[src/rtl/bus_fabric_pkg.sv]
// Shared types and helpers for the bus fabric.
// Bus index width, CPU bus numbering and link-map decoding.
package bus_fabric_pkg;

    localparam int BUS_IDX_W = 4;
    localparam int MAX_BUSES = 16;
    localparam int MAX_LINKS = 64;
    localparam int LINK_MAP_W = BUS_IDX_W * MAX_LINKS;

    typedef logic [BUS_IDX_W-1:0] bus_idx_t;

    localparam bus_idx_t BUS_DB  = 4'd0;
    localparam bus_idx_t BUS_SB  = 4'd1;
    localparam bus_idx_t BUS_ADH = 4'd2;
    localparam bus_idx_t BUS_ADL = 4'd3;

    function automatic bus_idx_t link_idx(
        input logic [LINK_MAP_W-1:0] map,
        input int k
    );
        return map[k*BUS_IDX_W +: BUS_IDX_W];
    endfunction

endpackage

[src/rtl/bus_hold_cell.sv]
// Per-bus dynamic charge: retention, precharge and leakage decay.
// Priority: reset, driven, precharge, decay, charge sharing.
module bus_hold_cell
    import bus_fabric_pkg::*;
#(
    parameter int WIDTH        = 8,
    parameter int DECAY_CYCLES = 16
) (
    input  logic             clk,
    input  logic             rst,
    input  logic             grp_driven,
    input  logic             precharge,
    input  logic [WIDTH-1:0] resolved,
    output logic [WIDTH-1:0] hold_q,
    output logic             decayed_q
);

    localparam int CNT_W =
        (DECAY_CYCLES > 0) ? $clog2(DECAY_CYCLES + 1) : 1;
    localparam logic [CNT_W-1:0] CNT_LAST = CNT_W'(DECAY_CYCLES - 1);
    localparam logic [CNT_W-1:0] CNT_MAX  = '1;

    logic [CNT_W-1:0] decay_cnt;

    always_ff @(posedge clk) begin
        if (rst) begin
            hold_q    <= '1;
            decay_cnt <= '0;
            decayed_q <= 1'b0;
        end else if (grp_driven) begin
            hold_q    <= resolved;
            decay_cnt <= '0;
            decayed_q <= 1'b0;
        end else if (precharge) begin
            hold_q    <= '1;
            decay_cnt <= '0;
            decayed_q <= 1'b0;
        end else if (DECAY_CYCLES != 0 && decay_cnt == CNT_LAST) begin
            // leaked charge reads as all-ones; counter parks here
            hold_q    <= '1;
            decayed_q <= 1'b1;
        end else begin
            hold_q <= resolved;
            if (decay_cnt != CNT_MAX) begin
                decay_cnt <= decay_cnt + CNT_W'(1);
            end
        end
    end

endmodule

[src/rtl/bus_fabric.sv]
// Wired-AND dynamic bus fabric with transitive pass-gate links.
// Optional driver-fight detection: BUS_FABRIC_CONFLICT_DETECT_EN.
module bus_fabric
    import bus_fabric_pkg::*;
#(
    parameter int NUM_BUSES    = 3,
    parameter int WIDTH        = 8,
    parameter int NUM_LINKS    = 2,
    parameter logic [BUS_IDX_W*NUM_LINKS-1:0] LINK_A_MAP = {4'd1, 4'd1},
    parameter logic [BUS_IDX_W*NUM_LINKS-1:0] LINK_B_MAP = {4'd2, 4'd0},
    parameter int DECAY_CYCLES = 16
) (
    input  logic                       clk,
    input  logic                       rst,
    input  logic [NUM_BUSES-1:0]       bus_drv_en,
    input  logic [NUM_BUSES*WIDTH-1:0] bus_from_modules,
    input  logic [NUM_BUSES*WIDTH-1:0] bus_mask,
    input  logic [NUM_LINKS-1:0]       link_en,
    input  logic                       precharge,
    output logic [NUM_BUSES*WIDTH-1:0] bus_to_modules,
    output logic [NUM_BUSES-1:0]       bus_undriven,
    output logic [NUM_BUSES-1:0]       bus_decayed,
    output logic [NUM_BUSES-1:0]       bus_conflict
);

    localparam logic [LINK_MAP_W-1:0] A_MAP = LINK_MAP_W'(LINK_A_MAP);
    localparam logic [LINK_MAP_W-1:0] B_MAP = LINK_MAP_W'(LINK_B_MAP);

    logic [NUM_BUSES-1:0] grp [NUM_BUSES];
    logic [NUM_BUSES-1:0] bus_drv;
    logic [NUM_BUSES-1:0] grp_driven;
    logic [WIDTH-1:0]     contrib  [NUM_BUSES];
    logic [WIDTH-1:0]     hold_q   [NUM_BUSES];
    logic [WIDTH-1:0]     resolved [NUM_BUSES];

    // each pass extends every group by at least one link hop
    always_comb begin
        int a;
        int b;
        a = 0;
        b = 0;
        for (int i = 0; i < NUM_BUSES; i++) begin
            grp[i]    = '0;
            grp[i][i] = 1'b1;
        end
        for (int p = 0; p < NUM_BUSES - 1; p++) begin
            for (int k = 0; k < NUM_LINKS; k++) begin
                a = int'(link_idx(A_MAP, k));
                b = int'(link_idx(B_MAP, k));
                if (link_en[k] && a < NUM_BUSES && b < NUM_BUSES) begin
                    grp[a] = grp[a] | grp[b];
                    grp[b] = grp[a];
                end
            end
        end
    end

    always_comb begin
        logic [WIDTH-1:0] c_acc;
        logic [WIDTH-1:0] h_acc;
        c_acc = '1;
        h_acc = '1;
        for (int i = 0; i < NUM_BUSES; i++) begin
            bus_drv[i] = bus_drv_en[i]
                       | ~&bus_mask[i*WIDTH +: WIDTH];
            contrib[i] = (bus_drv_en[i] ? bus_from_modules[i*WIDTH +: WIDTH]
                                        : {WIDTH{1'b1}})
                       & bus_mask[i*WIDTH +: WIDTH];
        end
        for (int i = 0; i < NUM_BUSES; i++) begin
            c_acc = '1;
            h_acc = '1;
            for (int j = 0; j < NUM_BUSES; j++) begin
                if (grp[i][j]) begin
                    c_acc = c_acc & contrib[j];
                    h_acc = h_acc & hold_q[j];
                end
            end
            grp_driven[i] = |(grp[i] & bus_drv);
            resolved[i]   = grp_driven[i] ? c_acc : h_acc;
        end
    end

    for (genvar i = 0; i < NUM_BUSES; i++) begin : g_bus
        assign bus_to_modules[i*WIDTH +: WIDTH] = resolved[i];
        assign bus_undriven[i] = ~grp_driven[i];

        bus_hold_cell #(
            .WIDTH        (WIDTH),
            .DECAY_CYCLES (DECAY_CYCLES)
        ) u_cell (
            .clk        (clk),
            .rst        (rst),
            .grp_driven (grp_driven[i]),
            .precharge  (precharge),
            .resolved   (resolved[i]),
            .hold_q     (hold_q[i]),
            .decayed_q  (bus_decayed[i])
        );
    end

`ifdef BUS_FABRIC_CONFLICT_DETECT_EN
    logic [NUM_BUSES-1:0] conflict_now;
    logic [NUM_BUSES-1:0] conflict_q;

    // masks are excluded: only module drivers can fight
    always_comb begin
        logic [WIDTH-1:0] zeros;
        logic [WIDTH-1:0] ones;
        zeros = '0;
        ones  = '0;
        for (int i = 0; i < NUM_BUSES; i++) begin
            zeros = '0;
            ones  = '0;
            for (int j = 0; j < NUM_BUSES; j++) begin
                if (grp[i][j] && bus_drv_en[j]) begin
                    zeros = zeros | ~bus_from_modules[j*WIDTH +: WIDTH];
                    ones  = ones  |  bus_from_modules[j*WIDTH +: WIDTH];
                end
            end
            conflict_now[i] = |(zeros & ones);
        end
    end

    always_ff @(posedge clk) begin
        if (rst) begin
            conflict_q <= '0;
        end else begin
            conflict_q <= conflict_q | conflict_now;
        end
    end

    assign bus_conflict = conflict_q;
`else
    assign bus_conflict = '0;
`endif

endmodule

[config.mk]
export PLATFORM = asap7
export DESIGN_NAME = bus_fabric
export DESIGN_NICKNAME = d
export VERILOG_FILES = /design/src/rtl/bus_fabric_pkg.sv /design/src/rtl/bus_hold_cell.sv /design/src/rtl/bus_fabric.sv
export SDC_FILE = /design/constraint.sdc
export NUM_CORES = 1
export LEC_CHECK = 0
export ABC_AREA = 0
export BUFFER_PORTS_ARGS = -buffer_cell BUFx2_ASAP7_75t_R
export CAP_MARGIN = 20
export CORE_MARGIN = 3
export CORE_UTILIZATION = 55
export CORNER = WC
export CTS_BUF_LIST = BUFx4_ASAP7_75t_R
export DETAILED_ROUTE_END_ITERATION = 12
export GPL_TIMING_DRIVEN = 0
export PLACE_DENSITY_LB_ADDON = 0.1
export SLEW_MARGIN = 20
export SYNTH_ARGS = -nofsm -noshare
export SYNTH_HDL_FRONTEND = slang
export SYNTH_SLANG_ARGS = --single-unit
export TNS_END_PERCENT = 20
[constraint.sdc]
# times in ps, capacitances in fF
create_clock -name clk -period 520 [get_ports clk]
set_input_delay 104 -clock clk [delete_from_list [all_inputs] [get_ports clk]]
set_output_delay 104 -clock clk [all_outputs]
set_load 1 [all_outputs]
Word level (Yosys, flattened, before mapping)

Index checks and enable logic that the tools add are counted.

Reductions and logical operators: 15
$add $sub $neg: 3
Equality and inequality tests: 6
Muxes and demuxes: 37
Bitwise logic cells: 29

Operators by type and width:

| operator            | count |
|---|---|
| $mux 8              | 33 |
| $and 8x8->8         | 15 |
| $reduce_and 8->1    | 3 |
| $mux 6              | 3 |
| $add 5x1->5 const B | 3 |
| $eq 5x4->1 const B  | 3 |
| $ne 5x5->1 const B  | 3 |
| $reduce_or 5->1     | 3 |
| $and 3x3->3         | 3 |
| $reduce_or 3->1     | 3 |
| $not 1->1           | 6 |
| $reduce_and 2->1    | 3 |
| $mux 5              | 1 |
| $logic_not 1->1     | 3 |
| $or 1x1->1          | 3 |
| $or 3x2->3          | 1 |
| $or 3x3->3          | 1 |

Register bits: 42
Logic and storage cells: 99
Output and inout port bits: 33
Bits of input ports: 56

Logic depth before layout (Yosys ltp)

Gate-level depths: netlist of the first run.

Depth in word-level cells: 15
Gate-level depth with buffers: 8
Gate-level depth less buffers: 7

Hierarchy

From an unflattened synthesis of the first run, not the netlist that was laid out.

Cell total of the unflattened synthesis: 348
Area total of the unflattened synthesis: 40.795 um2

Modules (own cells, without submodules):

| module        | instances | cells an instance | seq. area each (um2) | area an instance (um2) |
|---|---|---|---|---|
| bus_hold_cell | 3         | 54                | 4.082                | 7.261 |
| bus_fabric    | 1         | 186               | 0.000                | 19.012 |

Least setup slack after synthesis of the first run

Ideal clock, no wire load.

Path kind: input to output
Start: input bus_mask[11]
End: output bus_to_modules[11]
Path slack: 29.3 ps
Required time: 416.0 ps
Path buffers: 1
Stages on the path: 8
Arrival: 386.7 ps
Path through: AND4x1 AND5x2 OA21x2 OAI21x1 INVx3 BUFx12f OR3x1 OAI21x1

Cells in the longest elaborated chain, start to end: 6
Elaborated cells on any way between the ends: 11
Those cells by class: 3 x mux; 5 x bitwise; 3 x reduce/logical

Ends and longest elaborated chain:

| item                                                   | line                               | text |
|---|---|---|
| from (decl)                                            | bus_fabric.sv:17                   | `input logic [NUM_BUSES*WIDTH-1:0] bus_mask,` |
| $reduce_and 8->1 / $and 8x8->8 (equally long branches) | bus_fabric.sv:65, bus_fabric.sv:68 |  |
| $logic_not 1->1 / $and 8x8->8 (equally long branches)  | bus_fabric.sv:65, bus_fabric.sv:75 |  |
| $or 1x1->1 / $mux 8 (equally long branches)            | bus_fabric.sv:65, bus_fabric.sv:74 |  |
| $and 3x3->3 / $and 8x8->8 (equally long branches)      | bus_fabric.sv:79, bus_fabric.sv:75 |  |
| $reduce_or 3->1 / $mux 8 (equally long branches)       | bus_fabric.sv:79, bus_fabric.sv:74 |  |
| $mux 8 *                                               | bus_fabric.sv:80                   | `resolved[i] = grp_driven[i] ? c_acc : h_acc;` |
| to (decl)                                              | bus_fabric.sv:20                   | `output logic [NUM_BUSES*WIDTH-1:0] bus_to_modules,` |

Every way passes the cells marked *; elsewhere a longest branch is shown, timed or not.

Worst setup path in the final report of the first run

Start: input bus_mask[7]
End: output bus_to_modules[13]

Cells in the longest elaborated chain, start to end: 6

Ends and longest elaborated chain:

| item             | line             | text |
|---|---|---|
| $reduce_and 8->1 | bus_fabric.sv:65 | `\| ~&bus_mask[i*WIDTH +: WIDTH];` |
| $logic_not 1->1  | bus_fabric.sv:65 |  |
| $or 1x1->1       | bus_fabric.sv:65 |  |
| $and 3x3->3      | bus_fabric.sv:79 | `grp_driven[i] = \|(grp[i] & bus_drv);` |
| $reduce_or 3->1  | bus_fabric.sv:79 |  |
| $mux 8           | bus_fabric.sv:80 |  |

Every way passes these cells.

==> reports/qor.txt, run 1 <==
Critical R2R Capture - g_bus[0].u_cell.hold_q[4]
Gate Count Post-Synth - 331
Util after Layout - 75.63%
Initial DRC Count - 75
Cell Count, Final, Fillers Out - 499
Post-synthesis sequential area ratio - 30.56%
Diode count - 0
Area share of xor/xnor cells in the synthesized design - 1.200%
Critical Path AT - 453 ps
Leak - 0.6817 uW
Commonest non-fill, non-tap cell in the layout - BUFx2
Die Width - 14.54 microns
Reg2reg setup slack - 144 ps
Die Y - 14.54 microns
Syn Area/Cell - 0.1211 sq um
Post-DP Area - 48.04 sq um
CTS H-tree lvls - 2
CTS tree - built
Max-slew headroom - 44.90%
Top cell family by delay on the critical path - simple AND/OR/NAND/NOR gates
I/O pins - 89
Filler Cell Count - 366
Total Nets Final - 494
CP required - 416 ps
Critical R2R Launch - g_bus[0].u_cell.decay_cnt[0]
Total die area - 211.3 sq um
Rows - 30
Delay of the slowest critical-path stage - 60 ps
Synth top area share - 30.56%
CP max-delay cell - AND5x2
DPL Wire Length - 969.7 microns
Tightest Pin Transition - 176.3 ps
Hold Crit Depth - 4
Violated checks - negative setup slack
Post-route minimum period - 556.7 ps
Kind of critical path - in2out
CTS buffer count - 5
Post-synthesis simple-gate area fraction - 21.83%
Top cells by area, synth - DFFHQNx1 31%, AO21x1 16%, OAI21x1 11%
DRT Pass-1 Iters - 4
Synth async-reset ratio - 0%
Core Area - 68.67 sq um
Worst hold path class - in2reg
#FFs+latches synth - 42
Clock transition at path regs - 37 ps
Yosys cell types - 30
CTS Hold Bufs - 0
Highest ir drop seen on vdd - 0.001216 V
CP Cell Sequence - BUFx12f > AND4x1 > AND5x2 > OA21x2 > OAI21x1 > INVx3 > BUFx12f > OR3x1 > OAI21x1 > BUFx3
CP Capture Type - output pin
WL M2 - 369 microns
ANT nets after route - 0
M4 Wirelength - 203 microns
YS warnings - 1
Status - complete, but fails checks
Routability cong. - 0.5826
Unrepaired setup endpoints after global routing - yes
WL final - 1248 microns
Clk root buf - BUFx4
Hold EP - g_bus[0].u_cell.hold_q[4]
Bufs and invs on worst path - 4
Final Skew - 4.872 ps
Synth Flop Type - DFFHQNx1
Synthesis-to-finish area growth - 29.58%
Final Max Tran Viols - 0
Post-synthesis adder-cell area fraction - 0%
Remaining Overflow, GRT - 0
Synthesized area - 40.08 sq um
Crit path max fanout - 5
Power density over cell area - 3294 nW/um^2
Final std cell area, no fill - 51.93 sq um
Via density - 7.293
Final setup fails - 21
Startpoint types - input port
DRC viols - 0
DR vias - 3639
Num Clock Sinks - 42
Largest net degree at the start of global routing - 14
Share of cells above drive strength 1 - 41.69%
Routed wl M3 - 547 microns
Cell taking the most area after synthesis - DFFHQNx1
Multi-input logic area - 24.90 sq um
Placed Cells - 477
Total GRT Usage - 6.855%
Reg area - 12.25 sq um
Later-pin clock latency in the skew report - 83 ps
Port bufs - 84
Starting Density - 58.36%
Highest clock rate - 1796 MHz
Main combinational cell family by area after synthesis - compound AO/OA/AOI/OAI gates
Most frequent cells in the layout - 95 x BUFx2, 73 x AO21x1, 42 x DFFHQNx1, 37 x OAI21x1, 23 x NAND2x1
Final setup margin - -36.66 ps
Worst min-delay path startpoint - bus_mask[4]
DR WL/cell - 2.501 microns
Max_cap viols - 0
Max clock buf depth - 2
Post-synthesis compound-gate area fraction - 38.23%
Worst R2R Path Depth - 5
Tcrit/Tclk final - 107.1%
Number of global-route vias before repair - 3462
Global-route wire length before repair - 1814 microns
Final hold violations - 0
-- power by group --
group          switching (uW)  leakage, uW  internal, uW
Clock                    25.6       0.0124          17.7
Combinational            23.4        0.547          24.5
Sequential               1.95        0.122          77.3
Total                    51.0        0.682           119
-- cell type report --
class	instances	share of cell area [%]
buffer	25	4.295
clock buffer	6	1.179
clock inverter	2	0.3088
inverter	22	2.106
multi-input combinational	240	47.95
sequential	42	23.58
tap	60	3.369
tie	3	0.2527
timing repair buffer	99	16.96
-- kinds of logic (layout without fill, tap and decap cells) --
| kind of cell | count (synthesis) | after routing |
|---|---|---|
| buffers and inverters | 48 | 154 |
| DFF | 42 | 42 |
| AOI/OAI and AO/OA | 145 | 145 |
| other | 1 | 3 |
| xor gates and xnor gates | 3 | 3 |
| and+or+nand+nor | 92 | 92 |
-- cell usage after synthesis (2+ instances only) --
cell and number:
AO221x1 5, NAND2x1 23, OA211x2 5, AND4x1 5, OAI21x1 37, XOR2x2 3
OR3x1 10, BUFx2 21, BUFx3 3, AOI21x1 13, OR4x1 3, AO21x1 73
INVx1 18, OA21x2 3, OA221x2 2, DFFHQNx1 42, INVx2 3, AND2x2 22
AND5x2 2, AND3x1 9, NOR2x1 14, OA22x2 7
-- per-stage QoR --
stage               worst slack, ps  hold slack [ps]  power, uW  setup TNS (ps)
global placement             -66.38            78.45      126.4          -927.8
CTS                          -30.95            73.58      170.2          -368.0
detailed placement           -70.21            79.80      126.9          -972.3
floorplan                     29.29            75.82      112.1               0
global route                 -43.08            75.75      176.0          -625.5
finish                       -36.66            76.71      171.1          -452.8
-- worst register-to-register path, stage by stage, from the launching register on --
cell and delay (ps):
DFFHQNx1 109, OR3x1 65, NOR2x1 30, AO21x1 35, AO21x1 72, AO21x1 44
-- sequential cells by signal, indices dropped and copies added, names as in the netlist --
register and flops:
g_bus.u_cell.decay_cnt 15, g_bus.u_cell.decayed_q 3, g_bus.u_cell.hold_q 24
-- what timing repair did --
item	CTS	global route
gates cloned	1	0
gates resized for setup	50	8
pin swaps	13	11
setup buffers	11	3
endpoints found under the setup margin	23	21
-- routing by layer --
metal / up-vias / global-route usage, % / part of all wire (%)
M6: 0 / 0 / 0
M2: 1866 / 12.57 / 30
M3: 317 / 12.94 / 44
M5: 0 / 3.816 / 10
M7: - / 0 / 0
M1: 1372 / - / -
M4: 84 / 4.371 / 16
-- worst max path at each step --
stage / start / to / slack, ps / depth (start not counted)
after global placement: bus_mask[3] / bus_to_modules[13] / -66 / 10
after floorplan: bus_mask[11] / bus_to_modules[11] / 29 / 8
after CTS: bus_mask[11] / bus_to_modules[13] / -31 / 10
after detailed placement: bus_mask[3] / bus_to_modules[13] / -70 / 10
final: bus_mask[7] / bus_to_modules[13] / -37 / 10
after global routing: bus_mask[7] / bus_to_modules[8] / -43 / 10
No activity file was read; power rests on OpenSTA's default activity.
==> run 2: changes to the inputs <==
Settings changed: ABC_AREA 0 to 1, CORE_UTILIZATION 55 to 57.
==> reports/qor.txt, run 2 <==
Status - complete, no violations
CP Capture Type - output pin
Final Skew - 5.171 ps (+0.2991 ps)
Routability cong. - 0.5638 (-3.2%)
Final hold violations - 0 (unchanged)
ANT nets after route - 0 (unchanged)
Critical R2R Launch - g_bus[1].u_cell.decay_cnt[0]
CP required - 416 ps (about the same)
Most common cell in the synthesized netlist - INVx1
I/O pins - 89 (unchanged)
Number of global-route vias before repair - 3625 (+4.7%)
Final std cell area, no fill - 59.91 sq um (+15%)
Commonest non-fill, non-tap cell in the layout - BUFx2
Total GRT Usage - 6.262% (-0.59 points)
Cell taking the most area after synthesis - DFFHQNx1
CP max-delay cell - OAI21x1
Share of cells above drive strength 1 - 31.11% (-11 points)
CTS buffer count - 5 (unchanged)
Clk root buf - BUFx4
Num Clock Sinks - 42 (unchanged)
Area share of xor/xnor cells in the synthesized design - 0.3261% (-0.87 points)
Tightest Pin Transition - 191.9 ps (+15.61 ps)
Tcrit/Tclk final - 99.62% (-7.4 points)
Crit path max fanout - 9 (+4)
Post-place setup slack - -76.62 ps (-6.413 ps)
Unrepaired setup endpoints after global routing - yes
Highest clock rate - 1930 MHz (+7.5%)
Post-synthesis simple-gate area fraction - 28.34% (+6.5 points)
Startpoint types - input port
Yosys cell types - 24 (-20%)
Highest ir drop seen on vdd - 0.001146 V (-5.7%)
Global-route wire length before repair - 1847 microns (+1.8%)
Final total negative setup slack - 0 ps (+452.8 ps)
#FFs+latches synth - 42 (unchanged)
Clock transition at path regs - 38 ps (about the same)
Placed Cells - 582 (+22%)
Worst min-delay path startpoint - bus_mask[21]
Leak - 0.6394 uW (-6.2%)
Die Y - 15.29 microns (+5.2%)
CP Cell Sequence - BUFx2 > INVx5 > AND2x4 > NAND2x2 > OAI21x1 > BUFx3 > INVx1 > NOR3x1 > NOR2x1 > INVx1 > BUFx2
Total Nets Final - 595 (+20%)
DRT Pass-1 Iters - 4 (unchanged)
Hold EP - g_bus[2].u_cell.hold_q[5]
Post-DP Area - 57.31 sq um (+19%)
Max clock buf depth - 2 (unchanged)
Max FFs per register - 24 (unchanged)
Synth Flop Type - DFFHQNx1
CTS tree - built
DPL Wire Length - 1067 microns (+10%)
Worst hold path class - in2reg
DRC viols - 0 (unchanged)
Cell Count, Final, Fillers Out - 606 (+21%)
Main combinational cell family by area after synthesis - compound AO/OA/AOI/OAI gates
Synthesis-to-finish area growth - 21.82%
WL final - 1222 microns (-2.1%)
Worst R2R Path Depth - 7 (+2)
Most frequent cells in the layout - 108 x BUFx2, 81 x INVx1, 68 x OAI21x1, 42 x DFFHQNx1
Critical R2R Capture - g_bus[1].u_cell.hold_q[3]
Rows - 33 (+10%)
Reg2reg setup slack - 133 ps (-11 ps)
DR WL/cell - 2.017 microns (-19%)
CTS Hold Bufs - 0 (unchanged)
Delay of the slowest critical-path stage - 47 ps (-13 ps)
Initial DRC Count - 58 (-23%)
Register bank with the most flops - g_bus.u_cell.hold_q
Syn Area/Cell - 0.1144 sq um (-5.5%)
Critical Path AT - 414 ps (-39 ps)
Post-route minimum period - 518.0 ps (-38.62 ps)
Final setup margin - 1.952 ps (+38.62 ps)
Post-synthesis compound-gate area fraction - 35.31% (-2.9 points)
Top cells by area, synth - DFFHQNx1 25%, OAI21x1 16%, NAND3x1 10%
Largest net degree at the start of global routing - 14 (unchanged)
CTS H-tree lvls - 2 (unchanged)
Remaining Overflow, GRT - 0 (unchanged)
Top Registers - g_bus.u_cell.hold_q (24), g_bus.u_cell.decay_cnt (15), g_bus.u_cell.decayed_q (3)
YS warnings - 1 (unchanged)
DR vias - 3873 (+6.4%)
Total die area - 233.7 sq um (+11%)
Synthesized area - 49.18 sq um (+23%)
Later-pin clock latency in the skew report - 82 ps (about the same)
Post-synthesis sequential area ratio - 24.90% (-5.7 points)
Hold Crit Depth - 5 (+1)
Max_cap viols - 0 (unchanged)
Port bufs - 84 (unchanged)
Worst Setup SP - bus_drv_en[2]
Kind of critical path - in2out
Via density - 6.391 (-12%)
Synth async-reset ratio - 0% (unchanged)
Synth top area share - 24.90% (-5.7 points)
Bufs and invs on worst path - 6 (+2)
Starting Density - 59.77% (+1.4 points)
Final Max Tran Viols - 0 (unchanged)
Diode count - 0 (unchanged)
Die Width - 15.29 microns (+5.2%)
Power density over cell area - 3043 nW/um^2 (-7.6%)
Top cell family by delay on the critical path - buffers and inverters
Core Area - 82.27 sq um (+20%)
Max-slew headroom - 40.02% (-4.9 points)
Post-synth top cells - 83 x INVx1, 68 x OAI21x1, 42 x DFFHQNx1
Final setup fails - 0 (-100%)
Gate Count Post-Synth - 430 (+30%)
Post-synthesis adder-cell area fraction - 0% (unchanged)
run 2: worst register-to-register path, stage delays in order (launching register included):
cell and delay [ps]:
DFFHQNx1 102, NOR2x1 37, AND2x2 44, AND3x1 38
INVx1 20, NAND2x1 23, OAI21x1 59, NAND2x1 42
run 2: layer usage:
layer / track usage, % / part of all wire (%) / wire [microns] / up-vias
M5: 1.740 / 4.1 / 50 / 0
M7: 0 / 0 / 0 / -
M1: - / - / - / 1607
M4: 5.850 / 21 / 254 / 46
M3: 11.35 / 43 / 523 / 233
M6: 0 / 0 / 0 / 0
M2: 11.98 / 32 / 393 / 1987
run 2: per-stage QoR:
step	util [%]	power [uW]	hold WS (ps)
finish	72.82	182.3	75.20
global route	72.82	187.8	74.20
CTS	72.12	181.8	72.38
detailed placement	69.66	139.9	79.55
global placement	69.66	139.2	78.44
floorplan	-	123.2	76.45
run 2: timing repair:
item | CTS | global route
hold endpoints to repair | 0 | 0
setup buffers | 12 | 4
resized for setup | 12 | 5
setup endpoints to repair | 18 | 23
pin swaps | 9 | 7
run 2: cell type report:
cell class                      count  area [sq um]
Fill cell                         468         22.37
Buffer                             16         1.443
Sequential cell                    42         12.25
Timing Repair Buffer              100         7.392
Multi-Input combinational cell    282         31.83
Tap cell                           66         1.925
Clock buffer                        6        0.6124
Tie cell                            3        0.1312
Clock inverter                      2        0.1604
Inverter                           89         4.170
run 2: worst max-delay path by stage:
stage,to,slack [ps],cells past startpoint
after detailed placement,bus_to_modules[6],-77,11
after CTS,bus_to_modules[2],1,11
final,bus_to_modules[11],2,11
after global placement,bus_to_modules[4],-73,11
after floorplan,bus_to_modules[0],27,9
after global routing,bus_to_modules[11],-9,11
run 2: kinds of logic (layout without fill, tap and decap cells):
family / after synthesis / after routing
AO/OA/AOI/OAI: 158 / 158
other: 1 / 3
flip-flops: 42 / 42
XOR/XNOR: 1 / 1
buffers and inverters: 105 / 213
AND/OR/NAND/NOR: 123 / 123
run 2: where the power goes:
part	internal, uW	switching (uW)	total (uW)
Sequential	77.8	2.34	80.3
Clock	17.7	25.7	43.4
Combinational	24.3	33.8	58.6
Total	120	61.9	182
